## src/rtl/dcache_pkg.sv

```systemverilog
// rtl/dcache_pkg.sv - shared field widths and request record for the dcache request arbiter
package dcache_pkg;

  localparam int ADDR_W    = 40;
  localparam int CMD_W     = 5;
  localparam int TYP_W     = 3;
  localparam int TAG_W     = 9;
  localparam int REQ_TAG_W = 8;
  localparam int DATA_W    = 64;

  typedef struct packed {
    logic [ADDR_W-1:0] addr;
    logic [TAG_W-1:0]  tag;
    logic [CMD_W-1:0]  cmd;
    logic [TYP_W-1:0]  typ;
    logic              kill;
    logic              phys;
    logic [DATA_W-1:0] data;
  } dcache_req_t;

  // Idle slot contents: everything zero except phys.
  localparam dcache_req_t REQ_RESET = '{
    addr: '0, tag: '0, cmd: '0, typ: '0, kill: 1'b0, phys: 1'b1, data: '0
  };

  function automatic dcache_req_t pack_req(
    input logic                 src,
    input logic [ADDR_W-1:0]    addr,
    input logic [REQ_TAG_W-1:0] tag,
    input logic [CMD_W-1:0]     cmd,
    input logic [TYP_W-1:0]     typ,
    input logic                 kill,
    input logic                 phys,
    input logic [DATA_W-1:0]    data
  );
    dcache_req_t r;
    r.addr = addr;
    r.tag  = {src, tag};
    r.cmd  = cmd;
    r.typ  = typ;
    r.kill = kill;
    r.phys = phys;
    r.data = data;
    return r;
  endfunction

endpackage

```

## src/rtl/outst_counter.sv

```systemverilog
// rtl/outst_counter.sv - per-requester in-flight request counter
module outst_counter #(
  parameter int W = 4
) (
  input  logic         clk,
  input  logic         rst_n,
  input  logic         inc_i,
  input  logic         dec_i,
  output logic [W-1:0] cnt_o
);

  logic [W-1:0] cnt_q, cnt_d;
  logic         dec_ok;

  // A response with nothing outstanding is dropped rather than wrapping.
  assign dec_ok = dec_i && (cnt_q != '0);

  always_comb begin
    cnt_d = cnt_q;
    if (inc_i && !dec_ok) begin
      cnt_d = cnt_q + 1'b1;
    end else if (!inc_i && dec_ok) begin
      cnt_d = cnt_q - 1'b1;
    end
  end

  always_ff @(posedge clk or negedge rst_n) begin
    if (!rst_n) begin
      cnt_q <= '0;
    end else begin
      cnt_q <= cnt_d;
    end
  end

  assign cnt_o = cnt_q;

  a_no_underflow: assert property (@(posedge clk) disable iff (!rst_n)
    !(dec_i && (cnt_q == '0)));

endmodule

```

## src/rtl/dcache_req_arbiter.sv

```systemverilog
// rtl/dcache_req_arbiter.sv - two-requester round-robin arbiter into a single dcache request port
module dcache_req_arbiter
  import dcache_pkg::*;
#(
  parameter int MAX_OUTST = 4
) (
  input  logic                 clk,
  input  logic                 reset,

  input  logic                 req0_valid,
  output logic                 req0_ready,
  input  logic [ADDR_W-1:0]    req0_addr,
  input  logic [REQ_TAG_W-1:0] req0_tag,
  input  logic [CMD_W-1:0]     req0_cmd,
  input  logic [TYP_W-1:0]     req0_typ,
  input  logic                 req0_kill,
  input  logic                 req0_phys,
  input  logic [DATA_W-1:0]    req0_data,

  input  logic                 req1_valid,
  output logic                 req1_ready,
  input  logic [ADDR_W-1:0]    req1_addr,
  input  logic [REQ_TAG_W-1:0] req1_tag,
  input  logic [CMD_W-1:0]     req1_cmd,
  input  logic [TYP_W-1:0]     req1_typ,
  input  logic                 req1_kill,
  input  logic                 req1_phys,
  input  logic [DATA_W-1:0]    req1_data,

  output logic                 cache_req_valid,
  input  logic                 cache_req_ready,
  output logic [ADDR_W-1:0]    cache_req_addr,
  output logic [TAG_W-1:0]     cache_req_tag,
  output logic [CMD_W-1:0]     cache_req_cmd,
  output logic [TYP_W-1:0]     cache_req_typ,
  output logic                 cache_req_kill,
  output logic                 cache_req_phys,
  output logic [DATA_W-1:0]    cache_req_data,

  input  logic                 cache_resp_valid,
  input  logic [TAG_W-1:0]     cache_resp_tag,
  input  logic [DATA_W-1:0]    cache_resp_data,

  output logic                 resp0_valid,
  output logic [REQ_TAG_W-1:0] resp0_tag,
  output logic [DATA_W-1:0]    resp0_data,
  output logic                 resp1_valid,
  output logic [REQ_TAG_W-1:0] resp1_tag,
  output logic [DATA_W-1:0]    resp1_data
);

  localparam logic [4:0] MAX_L = 5'(MAX_OUTST);

  dcache_req_t       slot_q, slot_d;
  logic              slot_valid_q, slot_valid_d;
  logic [DATA_W-1:0] data_q, data_d;
  logic              rr_q, rr_d;
  logic              rdy_en_q, rdy_en_d;

  logic [3:0] outst0, outst1;
  logic [4:0] load0, load1;
  logic       cache_fire, slot_free;
  logic       elig0, elig1, gnt0, gnt1;
  logic       inc0, inc1, dec0, dec1;

  assign cache_fire = slot_valid_q && cache_req_ready;
  assign slot_free  = !slot_valid_q || cache_fire;

  // The request sitting in the slot already counts against its owner's budget.
  assign load0 = {1'b0, outst0} + {4'b0, slot_valid_q && !slot_q.tag[8]};
  assign load1 = {1'b0, outst1} + {4'b0, slot_valid_q &&  slot_q.tag[8]};

  assign elig0 = req0_valid && slot_free && rdy_en_q && (load0 < MAX_L);
  assign elig1 = req1_valid && slot_free && rdy_en_q && (load1 < MAX_L);

  // rr_q names the requester that wins a tie.
  assign gnt1 = elig1 && (!elig0 || rr_q);
  assign gnt0 = elig0 && !gnt1;

  assign req0_ready = gnt0;
  assign req1_ready = gnt1;

  always_comb begin
    slot_valid_d = slot_valid_q;
    slot_d       = slot_q;
    rr_d         = rr_q;
    rdy_en_d     = 1'b1;
    data_d       = cache_fire ? slot_q.data : '0;
    if (cache_fire) begin
      slot_valid_d = 1'b0;
    end
    if (gnt0) begin
      slot_valid_d = 1'b1;
      slot_d       = pack_req(1'b0, req0_addr, req0_tag, req0_cmd, req0_typ,
                              req0_kill, req0_phys, req0_data);
      rr_d         = 1'b1;
    end else if (gnt1) begin
      slot_valid_d = 1'b1;
      slot_d       = pack_req(1'b1, req1_addr, req1_tag, req1_cmd, req1_typ,
                              req1_kill, req1_phys, req1_data);
      rr_d         = 1'b0;
    end
  end

  always_ff @(posedge clk or negedge reset) begin
    if (!reset) begin
      slot_valid_q <= 1'b0;
      slot_q       <= REQ_RESET;
      data_q       <= '0;
      rr_q         <= 1'b0;
      rdy_en_q     <= 1'b0;
    end else begin
      slot_valid_q <= slot_valid_d;
      slot_q       <= slot_d;
      data_q       <= data_d;
      rr_q         <= rr_d;
      rdy_en_q     <= rdy_en_d;
    end
  end

  assign cache_req_valid = slot_valid_q;
  assign cache_req_addr  = slot_q.addr;
  assign cache_req_tag   = slot_q.tag;
  assign cache_req_cmd   = slot_q.cmd;
  assign cache_req_typ   = slot_q.typ;
  assign cache_req_kill  = slot_q.kill;
  assign cache_req_phys  = slot_q.phys;
  assign cache_req_data  = data_q;

  assign inc0 = cache_fire && !slot_q.tag[8];
  assign inc1 = cache_fire &&  slot_q.tag[8];
  assign dec0 = cache_resp_valid && !cache_resp_tag[8];
  assign dec1 = cache_resp_valid &&  cache_resp_tag[8];

  outst_counter #(.W(4)) u_outst0 (
    .clk   (clk),
    .rst_n (reset),
    .inc_i (inc0),
    .dec_i (dec0),
    .cnt_o (outst0)
  );

  outst_counter #(.W(4)) u_outst1 (
    .clk   (clk),
    .rst_n (reset),
    .inc_i (inc1),
    .dec_i (dec1),
    .cnt_o (outst1)
  );

  assign resp0_valid = dec0;
  assign resp0_tag   = cache_resp_tag[7:0];
  assign resp0_data  = cache_resp_data;
  assign resp1_valid = dec1;
  assign resp1_tag   = cache_resp_tag[7:0];
  assign resp1_data  = cache_resp_data;

endmodule
```

## config.mk

```make
export PLATFORM = ihp-sg13g2
export DESIGN_NAME = dcache_req_arbiter
export DESIGN_NICKNAME = d
export VERILOG_FILES = /design/src/rtl/dcache_pkg.sv /design/src/rtl/outst_counter.sv /design/src/rtl/dcache_req_arbiter.sv
export SDC_FILE = /design/constraint.sdc
export NUM_CORES = 1
export LEC_CHECK = 0
export BUFFER_PORTS_ARGS = -buffer_cell sg13g2_buf_2
export CORE_ASPECT_RATIO = 2
export CORE_UTILIZATION = 52
export DETAILED_ROUTE_END_ITERATION = 12
export PLACE_DENSITY = 0.86
export REMOVE_ABC_BUFFERS = 1
export SLEW_MARGIN = 15
export SYNTH_ARGS = -nofsm -noshare
export SYNTH_HDL_FRONTEND = slang
export SYNTH_HIERARCHICAL = 1
export SYNTH_SLANG_ARGS = --single-unit
```

## constraint.sdc

```tcl
create_clock -name clk -period 1.94 [get_ports clk]
set_clock_uncertainty 0.15 [all_clocks]
set_input_delay 0.388 -clock clk [delete_from_list [all_inputs] [get_ports clk]]
set_output_delay 0.388 -clock clk [all_outputs]
set_load 0.005 [all_outputs]
```

==> impl_metrics.ini, run 1 <==
[worst_setup_path]
cp_num_buf_inv = 3
cp-start-kind = register
crit_path_top_delay_cell = dfrbpq_2
r2r-end = slot_q[50]
crit_cells = 7
endpoint = req1_ready
cp-end-kind = output port
slowest_delay_ns = 0.22
r2r_start = cache_req_valid
cp_cell_sequence = and4_2 -> nor3_2 -> buf_8 -> buf_1 -> nand2_1 -> nor2b_2 -> buf_2
crit_fanout = 8
r2r_cells = 7
arrival_ns = 1.29
worstPathRequired_ns = 1.40
ff2ff_setup_slack_ns = 0.21
crit_start = u_outst1/cnt_o[1]
path_delay_family = simple AND/OR/NAND/NOR gates
crit_type = register to output port

[grt]
grt_overflow_total = 0
antenna_found_initial = 0
grt_pass1_wl_mm = 79.6
grt_use_total_pct = 14.0
grt_max_degree = 17
grt_pass1_vias = 9894

[logic_synthesis]
netlist_area_mm2 = 0.0195
syn_inst = 1248
ys_seq_area_share_pct = 49.8
yosysTopAreaCellShare_pct = 49.8
yosysWarningCount = 5
synth_commonest_cells = buf_1 (220), dfrbpq_1 (198), nor2b_1 (129), o21ai_1 (129), a22oi_1 (124)
avgSynthCellArea_um2 = 15.6
ys_types = 33
synth_seq_cells = 198
yosysTopAreaCell = dfrbpq_1
dominantRegCellSynth = dfrbpq_1
synthTopCellsByArea = dfrbpq_1 (50%), buf_1 (8.2%), a22oi_1 (6.9%)
yosysMostFrequentCell = buf_1

[detailed_routing]
drc_errors = 0
wl_mm = 57.5
via_per_inst = 6.17
firstDrtPassIters = 4
vias = 9828
routedWlPerCell_um = 36.1
drt_iter0_markers = 734
ant_nets = 0

[die]
die_h_um = 309
die_w_um = 172
initial_core_util_pct = 52.5
die-area_mm2 = 0.0531
rows = 72
ios = 595
core_mm2 = 0.0371
tap_cells = 0

[timing]
fmax_mhz = 548
relSlewSlack_pct = 89.4
period_needed_ns = 1.82
rsz0062_at_grt = false
fin_crit_sh_pct = 94.0
hold_violations = 0
slew_viol_final = 0
setup_violations = 0
drv_fanout = 1
worst_pin_slew_ns = 0.266

[min_path]
hp-start = cache_req_ready
holdCritPathClass = input port to register

[placed_design]
place_congestion = 0.614
place_inst = 1536
dpl.hpwl_mm = 48.6
portBuffers = 378
placed_area_mm2 = 0.0219

[run_status]
violations = max-fanout violations
outcome = complete, but fails checks

[power_and_ir_drop]
leakage_nw = 1020
irDropWorstVdd_mv = 10.8
power.density_mw_per_mm2 = 622
total_power_mw = 14.6

[clocking]
cts_tree = built
clkLatencyLatePin_ns = 0.37
clk_path_buf_depth = 3
clk_pin_slew_ns = 0.03
cts_max_level = 5
ctsRootBufferMaster = buf_8
numCtsBuffers = 49
cts.sinks = 198

[final_layout]
design_area_mm2 = 0.0235
diodes = 0
drive_above_1_share_pct = 30.7
area_delta_synth_final_pct = 20.4
nets = 1911
stdcell_count = 1592
utilization_pct = 63.3

[job]
cap_violations = 0
-- routing by layer --
metal | GRT usage [%] | share of wire, % | routed length [um]
Metal2 | 32.3 | 46 | 26500
Metal5 | 1.76 | 3.4 | 1980
Metal4 | 1.23 | 6.1 | 3490
Metal3 | 21.5 | 44 | 25500
-- repair_timing --
item / 4_1_cts / 5_1_grt
resized for setup: 1 / 4
setup buffers: 1 / 0
hold buffers: 0 / 0
endpoints found under the setup margin: 1 / 2
pin swaps: 1 / 0
-- layout make-up --
class | instances | area [um2]
timing repair buffer | 582 | 5060
tie | 1 | 7.26
fill | 1854 | 13600
sequential | 198 | 9700
multi-input combinational | 630 | 6480
clock inverter | 6 | 32.7
inverter | 126 | 691
clock buffer | 49 | 1500
-- tightest hold or removal path: stages --
cell and delay, ns:
buf_2 0.07, nor2b_1 0.03, or2_1 0.10
-- cell usage in the layout, fill, tap and decap left out, types with 3 or more instances in the layout --
| cell type | synthesis | layout |
|---|---|---|
| buf_2 | 36 | 395 |
| dfrbpq_1 | 198 | 197 |
| buf_1 | 220 | 176 |
| inv_1 | 123 | 129 |
| o21ai_1 | 129 | 129 |
| nor2b_1 | 129 | 128 |
| a22oi_1 | 124 | 124 |
| and3_1 | 100 | 100 |
| and2_1 | 69 | 69 |
| buf_8 | 14 | 37 |
| and3_2 | 21 | 21 |
| buf_16 | 1 | 16 |
| nand2b_1 | 9 | 9 |
| nand2_1 | 7 | 7 |
| buf_4 | 22 | 7 |
| nand4_1 | 6 | 6 |
| nand3b_1 | 6 | 6 |
| a21oi_1 | 5 | 5 |
| nor3_1 | 5 | 5 |
| inv_2 | 3 | 3 |
| nor2_2 | 3 | 3 |
| nor2_1 | 3 | 3 |
| mux2_1 | 3 | 3 |
-- where the power goes --
group	switching (mW)	total [mW]	internal [mW]
logic	1.55	2.95	1.40
registers	0.476	7.99	7.51
clock network	1.22	3.68	2.46
total	3.25	14.6	11.4
-- state kept, by name, indices dropped and copies added (netlist names) --
register	flops
cache_req_addr	40
cache_req_cmd	5
cache_req_data	64
cache_req_kill	1
cache_req_phys	1
cache_req_tag	9
cache_req_typ	3
cache_req_valid	1
rdy_en_q	1
rr_q	1
slot_q	64
u_outst0/cnt_o	4
u_outst1/cnt_o	4
-- cell families (layout without fill, tap and decap cells) --
family / Yosys count / after routing / synth area share [%]
buffers and inverters: 419 / 763 / 17.0
flip-flops: 198 / 198 / 49.8
AO/OA/AOI/OAI: 258 / 258 / 13.1
XOR/XNOR: 2 / 2 / 0.149
AND/OR/NAND/NOR: 367 / 367 / 19.7
multiplexers: 3 / 3 / 0.279
other: 1 / 1 / 0.0372
-- how the worst min path moves through the flow --
stage	to	slack (ns)	cells past startpoint
finish	cache_req_valid	0.1	3
global route	cache_req_valid	0.06	3
CTS	cache_req_valid	0.06	3
detailed placement	cache_req_data[46]	0.11	1
global placement	cache_req_data[46]	0.11	1
floorplan	cache_req_data[0]	0.10	1
-- metrics by stage --
| stage | TNS (ns) | hold slack [ns] | setup WS (ns) |
|---|---|---|---|
| 4_1_cts | 0 | 0.0639 | 0.0125 |
| 3_5_place_dp | 0 | 0.110 | 0.0545 |
| 6_report | 0 | 0.0963 | 0.116 |
| 3_3_place_gp | 0 | 0.107 | 0.154 |
| 2_1_floorplan | -270.32 | 0.104 | -2.24 |
| 5_1_grt | 0 | 0.0644 | 0.0130 |
No activity file was read; power rests on OpenSTA's default activity.
==> run 2, diff against run 1 <==
ABC_AREA = 1   (was not set)
CORE_UTILIZATION = 50   (was 52)
==> run 2 against run 1 <==
Compared with the run above: the run still ends with max-fanout violations unresolved; sequential share of layout area increased by 4.1 points; critical path depth fell by 1; die area fell by 5.3%; hold slack got worse by 0.045 ns; design area decreased by 9.0%; flip-flop and latch count unchanged; cell count decreased by 9.0%; worst setup slack gained 0.0049 ns; register-to-register slack better by 0.02 ns; highest routed layer unchanged.
==> impl_metrics.ini, run 2 <==
[final_layout]
nets = 1767
layout_common_cells = buf_2 (392), nand2_1 (279), nand3_1 (251)
design_area_mm2 = 0.0214
area_delta_synth_final_pct = 21.7
utilization_pct = 62.1
diodes = 0
drive_above_1_share_pct = 32.3
final_common_cell = buf_2

[min_path]
holdCritPathClass = input port to register
hp-start = req0_tag[7]
holdPathEnd = cache_req_tag[7]
whs_path_depth = 3

[timing]
fin_crit_sh_pct = 93.8
hold_violations = 0
fin_ws_ns = 0.121
period_needed_ns = 1.82
relSlewSlack_pct = 90.4
slew_viol_final = 0
drv_fanout = 1
setup_violations = 0
worst_pin_slew_ns = 0.242
fmax_mhz = 550
rsz0062_at_grt = false

[logic_synthesis]
yosysTopAreaCell = dfrbpq_1
synth_seq_cells = 198
ys_seq_area_share_pct = 55.2
yosys.area_share.simple_pct = 29.6
yosysMostFrequentCell = nand2_1
synth_comb_area_leader = simple AND/OR/NAND/NOR gates
avgSynthCellArea_um2 = 15.5
synthTopCellsByArea = dfrbpq_1 (55%), nand3_1 (13%), nand2_1 (12%)
dominantRegCellSynth = dfrbpq_1
muxShareOfSynthArea_pct = 0
synthXorXnorAreaFrac_pct = 0.331
synth_commonest_cells = nand2_1 (279), nand3_1 (251), buf_1 (209)
ys_types = 24
netlist_area_mm2 = 0.0176
yosysTopAreaCellShare_pct = 55.2
synth_compound_area_share_pct = 0.806
yosysWarningCount = 5
syn_inst = 1134

[placed_design]
portBuffers = 378
placed_area_mm2 = 0.0198
pre_cts_slack_ns = 0.0634
place_congestion = 0.664
dpl.hpwl_mm = 45.3

[detailed_routing]
ant_nets = 0
drc_errors = 0
wl_mm = 53.8
routedWlPerCell_um = 37.1
drt_iter0_markers = 668
via_per_inst = 6.01
firstDrtPassIters = 5
vias = 8699

[clocking]
ctsRootBufferMaster = buf_8
clkLatencyLatePin_ns = 0.37
clk_path_buf_depth = 3
clk_pin_slew_ns = 0.03
cts_tree = built
cts.sinks = 198
postCtsHoldBufs = 0
numCtsBuffers = 49
cts_max_level = 5

[die]
core_mm2 = 0.0344
initial_core_util_pct = 51.0
die_w_um = 168
rows = 69
ios = 595
tap_cells = 0
die_h_um = 300
die-area_mm2 = 0.0503

[worst_setup_path]
cp-start-kind = register
cp-end-kind = output port
worstPathRequired_ns = 1.40
crit_fanout = 8
crit_type = register to output port
r2r-end = slot_q[16]
r2r_start = u_outst0/cnt_o[0]
arrival_ns = 1.28
r2r_cells = 11
ff2ff_setup_slack_ns = 0.23

[job]
cap_violations = 0

[run_status]
violations = max-fanout violations
outcome = complete, but fails checks

[grt]
antenna_found_initial = 0
grt_overflow_total = 0
grt_max_degree = 17
grt_use_total_pct = 14.1
grt_pass1_vias = 8728
grt_pass1_wl_mm = 74.8

[power_and_ir_drop]
irDropWorstVdd_mv = 11.1
power.density_mw_per_mm2 = 699
leakage_nw = 969
==> run 2: cell types whose count changed in the layout (fill, tap and decap cells not counted), sizes merged, moves of 5 or more <==
cell,delta
nand2,+280
nand3,+249
a22oi,-124
o21ai,-124
and3,-121
inv,-99
and2,-69
nor2b,-62
buf,-60
nand2b,-9
nor2,+9
nand3b,-6
a21oi,+5
nor3,-5
==> run 2: area by class of cell <==
| cell class | instances | area, um2 |
|---|---|---|
| sequential | 198 | 9700 |
| clock inverter | 6 | 32.7 |
| timing repair buffer | 522 | 4560 |
| inverter | 27 | 156 |
| clock buffer | 49 | 1500 |
| tie | 1 | 7.26 |
| multi-input combinational | 645 | 5400 |
| fill | 1756 | 13100 |
==> run 2: metal layers <==
layer / wire (um) / global-route usage (%) / up-vias
Metal1: - / - / 4248
Metal2: 24700 / 32.9 / 4058
Metal3: 24600 / 21.9 / 367
Metal4: 3400 / 1.84 / 26
Metal5: 1140 / 1.12 / -
==> run 2: worst max path at each step <==
stage          cells after the start               from           endpoint
6_report                           6  u_outst1/cnt_o[3]         req0_ready
2_1_floorplan                      5         req1_valid         req0_ready
4_1_cts                            7  u_outst1/cnt_o[2]         req1_ready
3_5_place_dp                      11    cache_req_ready         slot_q[16]
3_3_place_gp                      10         req0_valid  cache_req_addr[5]
5_1_grt                           11  u_outst0/cnt_o[0]         slot_q[16]
==> run 2: timing repair <==
item / CTS / global route
gates resized for setup: 0 / 3
setup buffers: 0 / 4
endpoints found under the setup margin: 0 / 3
==> run 2: stage by stage <==
step	hold WS (ns)	TNS (ns)	total power, mW	std cells
2_1_floorplan	0.107	-220.36	9.68	871
3_3_place_gp	0.109	0	11.1	1388
3_5_place_dp	0.111	0	11.2	1389
4_1_cts	0.0261	0	15.0	1444
5_1_grt	0.0125	0	15.6	1448
6_report	0.0511	0	14.9	1448
==> run 2: cells by family after synthesis <==
| kind of cell | count (synthesis) |
|---|---|
| AOI/OAI and AO/OA | 15 |
| xor gates and xnor gates | 4 |
| buffers and inverters | 290 |
| DFF | 198 |
| other | 1 |
| and+or+nand+nor | 626 |
==> run 2: worst max-delay path, cell delays in order, from the launching register on <==
cell and delay (ns):
dfrbpq_1 0.21, nor2_1 0.10, nand3_1 0.12, nor2_2 0.15, a21oi_2 0.12, buf_8 0.11
buf_2 0.10
==> run 2: report_power, final <==
group	internal (mW)	switching (mW)	total, mW
clock	2.46	1.25	3.70
combinational	1.54	1.57	3.11
sequential	7.60	0.514	8.11
==> run 3, diff against run 2 <==
==> constraint.sdc (replaced) <==
create_clock -name clk -period 1.94 [get_ports clk]
set_clock_uncertainty 0.15 [all_clocks]
set_input_delay 0.097 -clock clk [delete_from_list [all_inputs] [get_ports clk]]
set_output_delay 0.097 -clock clk [all_outputs]
set_load 0.1 [all_outputs]
==> run 3 against run 2 <==
Compared with the run above: register-to-register slack got worse by 0.17 ns; the run still ends with max-fanout violations unresolved; fmax fell by 3.0%; critical path depth grew 5; die area unchanged; flip-flop and latch count unchanged; critical path type is now register to register; wire length up 28%; total power increased by 24%.
==> impl_metrics.ini, run 3 (synthesis results as in run 2) <==
[final_layout]
area_delta_synth_final_pct = 45.1
final_common_cell = buf_2
diodes = 0
design_area_mm2 = 0.0255
layout_common_cells = buf_2 (394), nand2_1 (279), nand3_1 (251)
ff_latch_area_mm2 = 0.00970
drive_above_1_share_pct = 28.0
multi_input_area_mm2 = 0.00540
utilization_pct = 74.0
fill_cells = 1244
nets = 2015

[timing]
holdWs_ns = 0.0445
hold_violations = 0
relSlewSlack_pct = 89.8
slew_viol_final = 0
fin_crit_sh_pct = 96.7
drv_fanout = 1
fin_ws_ns = 0.0637
rsz0062_at_grt = true
worst_pin_slew_ns = 0.255
fmax_mhz = 533
period_needed_ns = 1.88
setup_violations = 0

[clocking]
clkLatencyLatePin_ns = 0.38
cts.sinks = 198
clk_path_buf_depth = 3
ctsRootBufferMaster = buf_8
numCtsBuffers = 49
cts_max_level = 5
cts_tree = built
clk_pin_slew_ns = 0.03

[power_and_ir_drop]
leakage_nw = 849
irDropWorstVdd_mv = 8.68
power.density_mw_per_mm2 = 727
total_power_mw = 18.5

[worst_setup_path]
cp-start-kind = register
crit_type = register to register
crit_path_top_delay_cell = dlygate4sd3_1
ff2ff_setup_slack_ns = 0.06
r2r-end = cache_req_addr[1]
crit_fanout = 8
r2r_cells = 11
crit_path_frequent_cell = nand3_1
cp-end-kind = register
path_delay_family = buffers and inverters
slowest_delay_ns = 0.37
r2r_start = u_outst0/cnt_o[0]
cp_num_buf_inv = 5
worstPathRequired_ns = 2.04
arrival_ns = 1.98
cp_cell_sequence = nand2_1 -> nor2_1 -> nor2_2 -> nand3_1 -> buf_4 -> buf_8 -> buf_1 -> buf_4 -> nand3_1 -> nand3_1 -> dlygate4sd3_1

[grt]
metal4_usage_pct = 4.08
grt_pass1_vias = 10700
grtUsagemetal2_pct = 44.2
grt_max_degree = 17
grt_use_metal3_pct = 25.5
grt_pass1_wl_mm = 96.1
grt_use_total_pct = 18.1
antenna_found_initial = 0
grt_busiest_layer = Metal2
grt_overflow_total = 0

[min_path]
holdCritPathClass = input port to output port
hp-start = cache_resp_data[23]
whs_path_depth = 0
holdPathEnd = resp0_data[23]

[die]
ios = 595
rows = 69
initial_core_util_pct = 51.0
die-area_mm2 = 0.0503
die_h_um = 300
core_mm2 = 0.0344
tap_cells = 0
die_w_um = 168

[placed_design]
placed_area_mm2 = 0.0198
pre_cts_slack_ns = 0.264
dpl.hpwl_mm = 45.5
portBuffers = 378
place_congestion = 0.655

[detailed_routing]
drc_errors = 0
wl_mm = 68.9
drt_iter0_markers = 1143
vias = 10900
via_per_inst = 6.43
firstDrtPassIters = 5
ant_nets = 0
routedWlPerCell_um = 40.6

[run_status]
outcome = complete, but fails checks
violations = max-fanout violations

[job]
cap_violations = 0
==> run 3: cell types whose count changed in the layout (fill, tap and decap cells not counted) <==
cell / change
dlygate4sd3_1: +248
buf_1: -8
buf_2: +2
dfrbpq_2: -1
dfrbpq_1: +1
buf_4: +6
buf_16: +1
buf_8: -1
==> run 3: worst max-delay path by stage <==
stage	startpoint	to	slack [ns]	depth (start not counted)
after global routing	u_outst0/cnt_o[0]	cache_req_addr[1]	-0.04	11
after detailed placement	u_outst1/cnt_o[2]	cache_req_addr[21]	0.26	8
after floorplan	cache_req_valid	cache_req_cmd[4]	-2.07	6
final	u_outst0/cnt_o[0]	cache_req_addr[1]	0.06	11
after CTS	cache_req_valid	slot_q[22]	0.01	10
after global placement	u_outst0/cnt_o[0]	slot_q[8]	0.32	9
==> run 3: where the power goes <==
part	switching [mW]	internal [mW]	total, mW
Combinational	4.55	2.03	6.59
Clock	1.29	2.46	3.75
Sequential	0.588	7.60	8.19
==> run 3: repair_timing <==
action | CTS | global route
hold buffers | 248 | 0
pin swaps | 0 | 2
setup buffers | 1 | 5
hold endpoints to repair | 144 | 0
setup endpoints to repair | 1 | 15
gates resized for setup | 0 | 17
==> run 3: layout make-up <==
cell class | count | area share, %
flip-flops and latches | 198 | 38.1
repair buffers | 770 | 34.1
multi-input cells | 645 | 21.2
clock buffers | 49 | 5.90
inverters | 27 | 0.612
clock inverters | 6 | 0.128
tie cells | 1 | 0.0285
==> run 3: stage by stage <==
stage | TNS (ns) | std cells
after global routing | -0.0576 | 1696
after detailed placement | 0 | 1387
final | 0 | 1696
after floorplan | -265.32 | 871
after CTS | 0 | 1691
after global placement | 0 | 1387
==> run 3: worst register-to-register path, stage by stage (launching register included) <==
cell and delay (ns):
dfrbpq_1 0.25, nand2_1 0.09, nor2_1 0.08, nor2_2 0.05
nand3_1 0.05, buf_4 0.11, buf_8 0.10, buf_1 0.18
buf_4 0.17, nand3_1 0.08, nand3_1 0.08, dlygate4sd3_1 0.37
==> run 3: per-layer routing <==
metal	routed length, um	part of all wire (%)
Metal2	31700	46
Metal3	29000	42
Metal4	6910	10
Metal5	1350	2.0
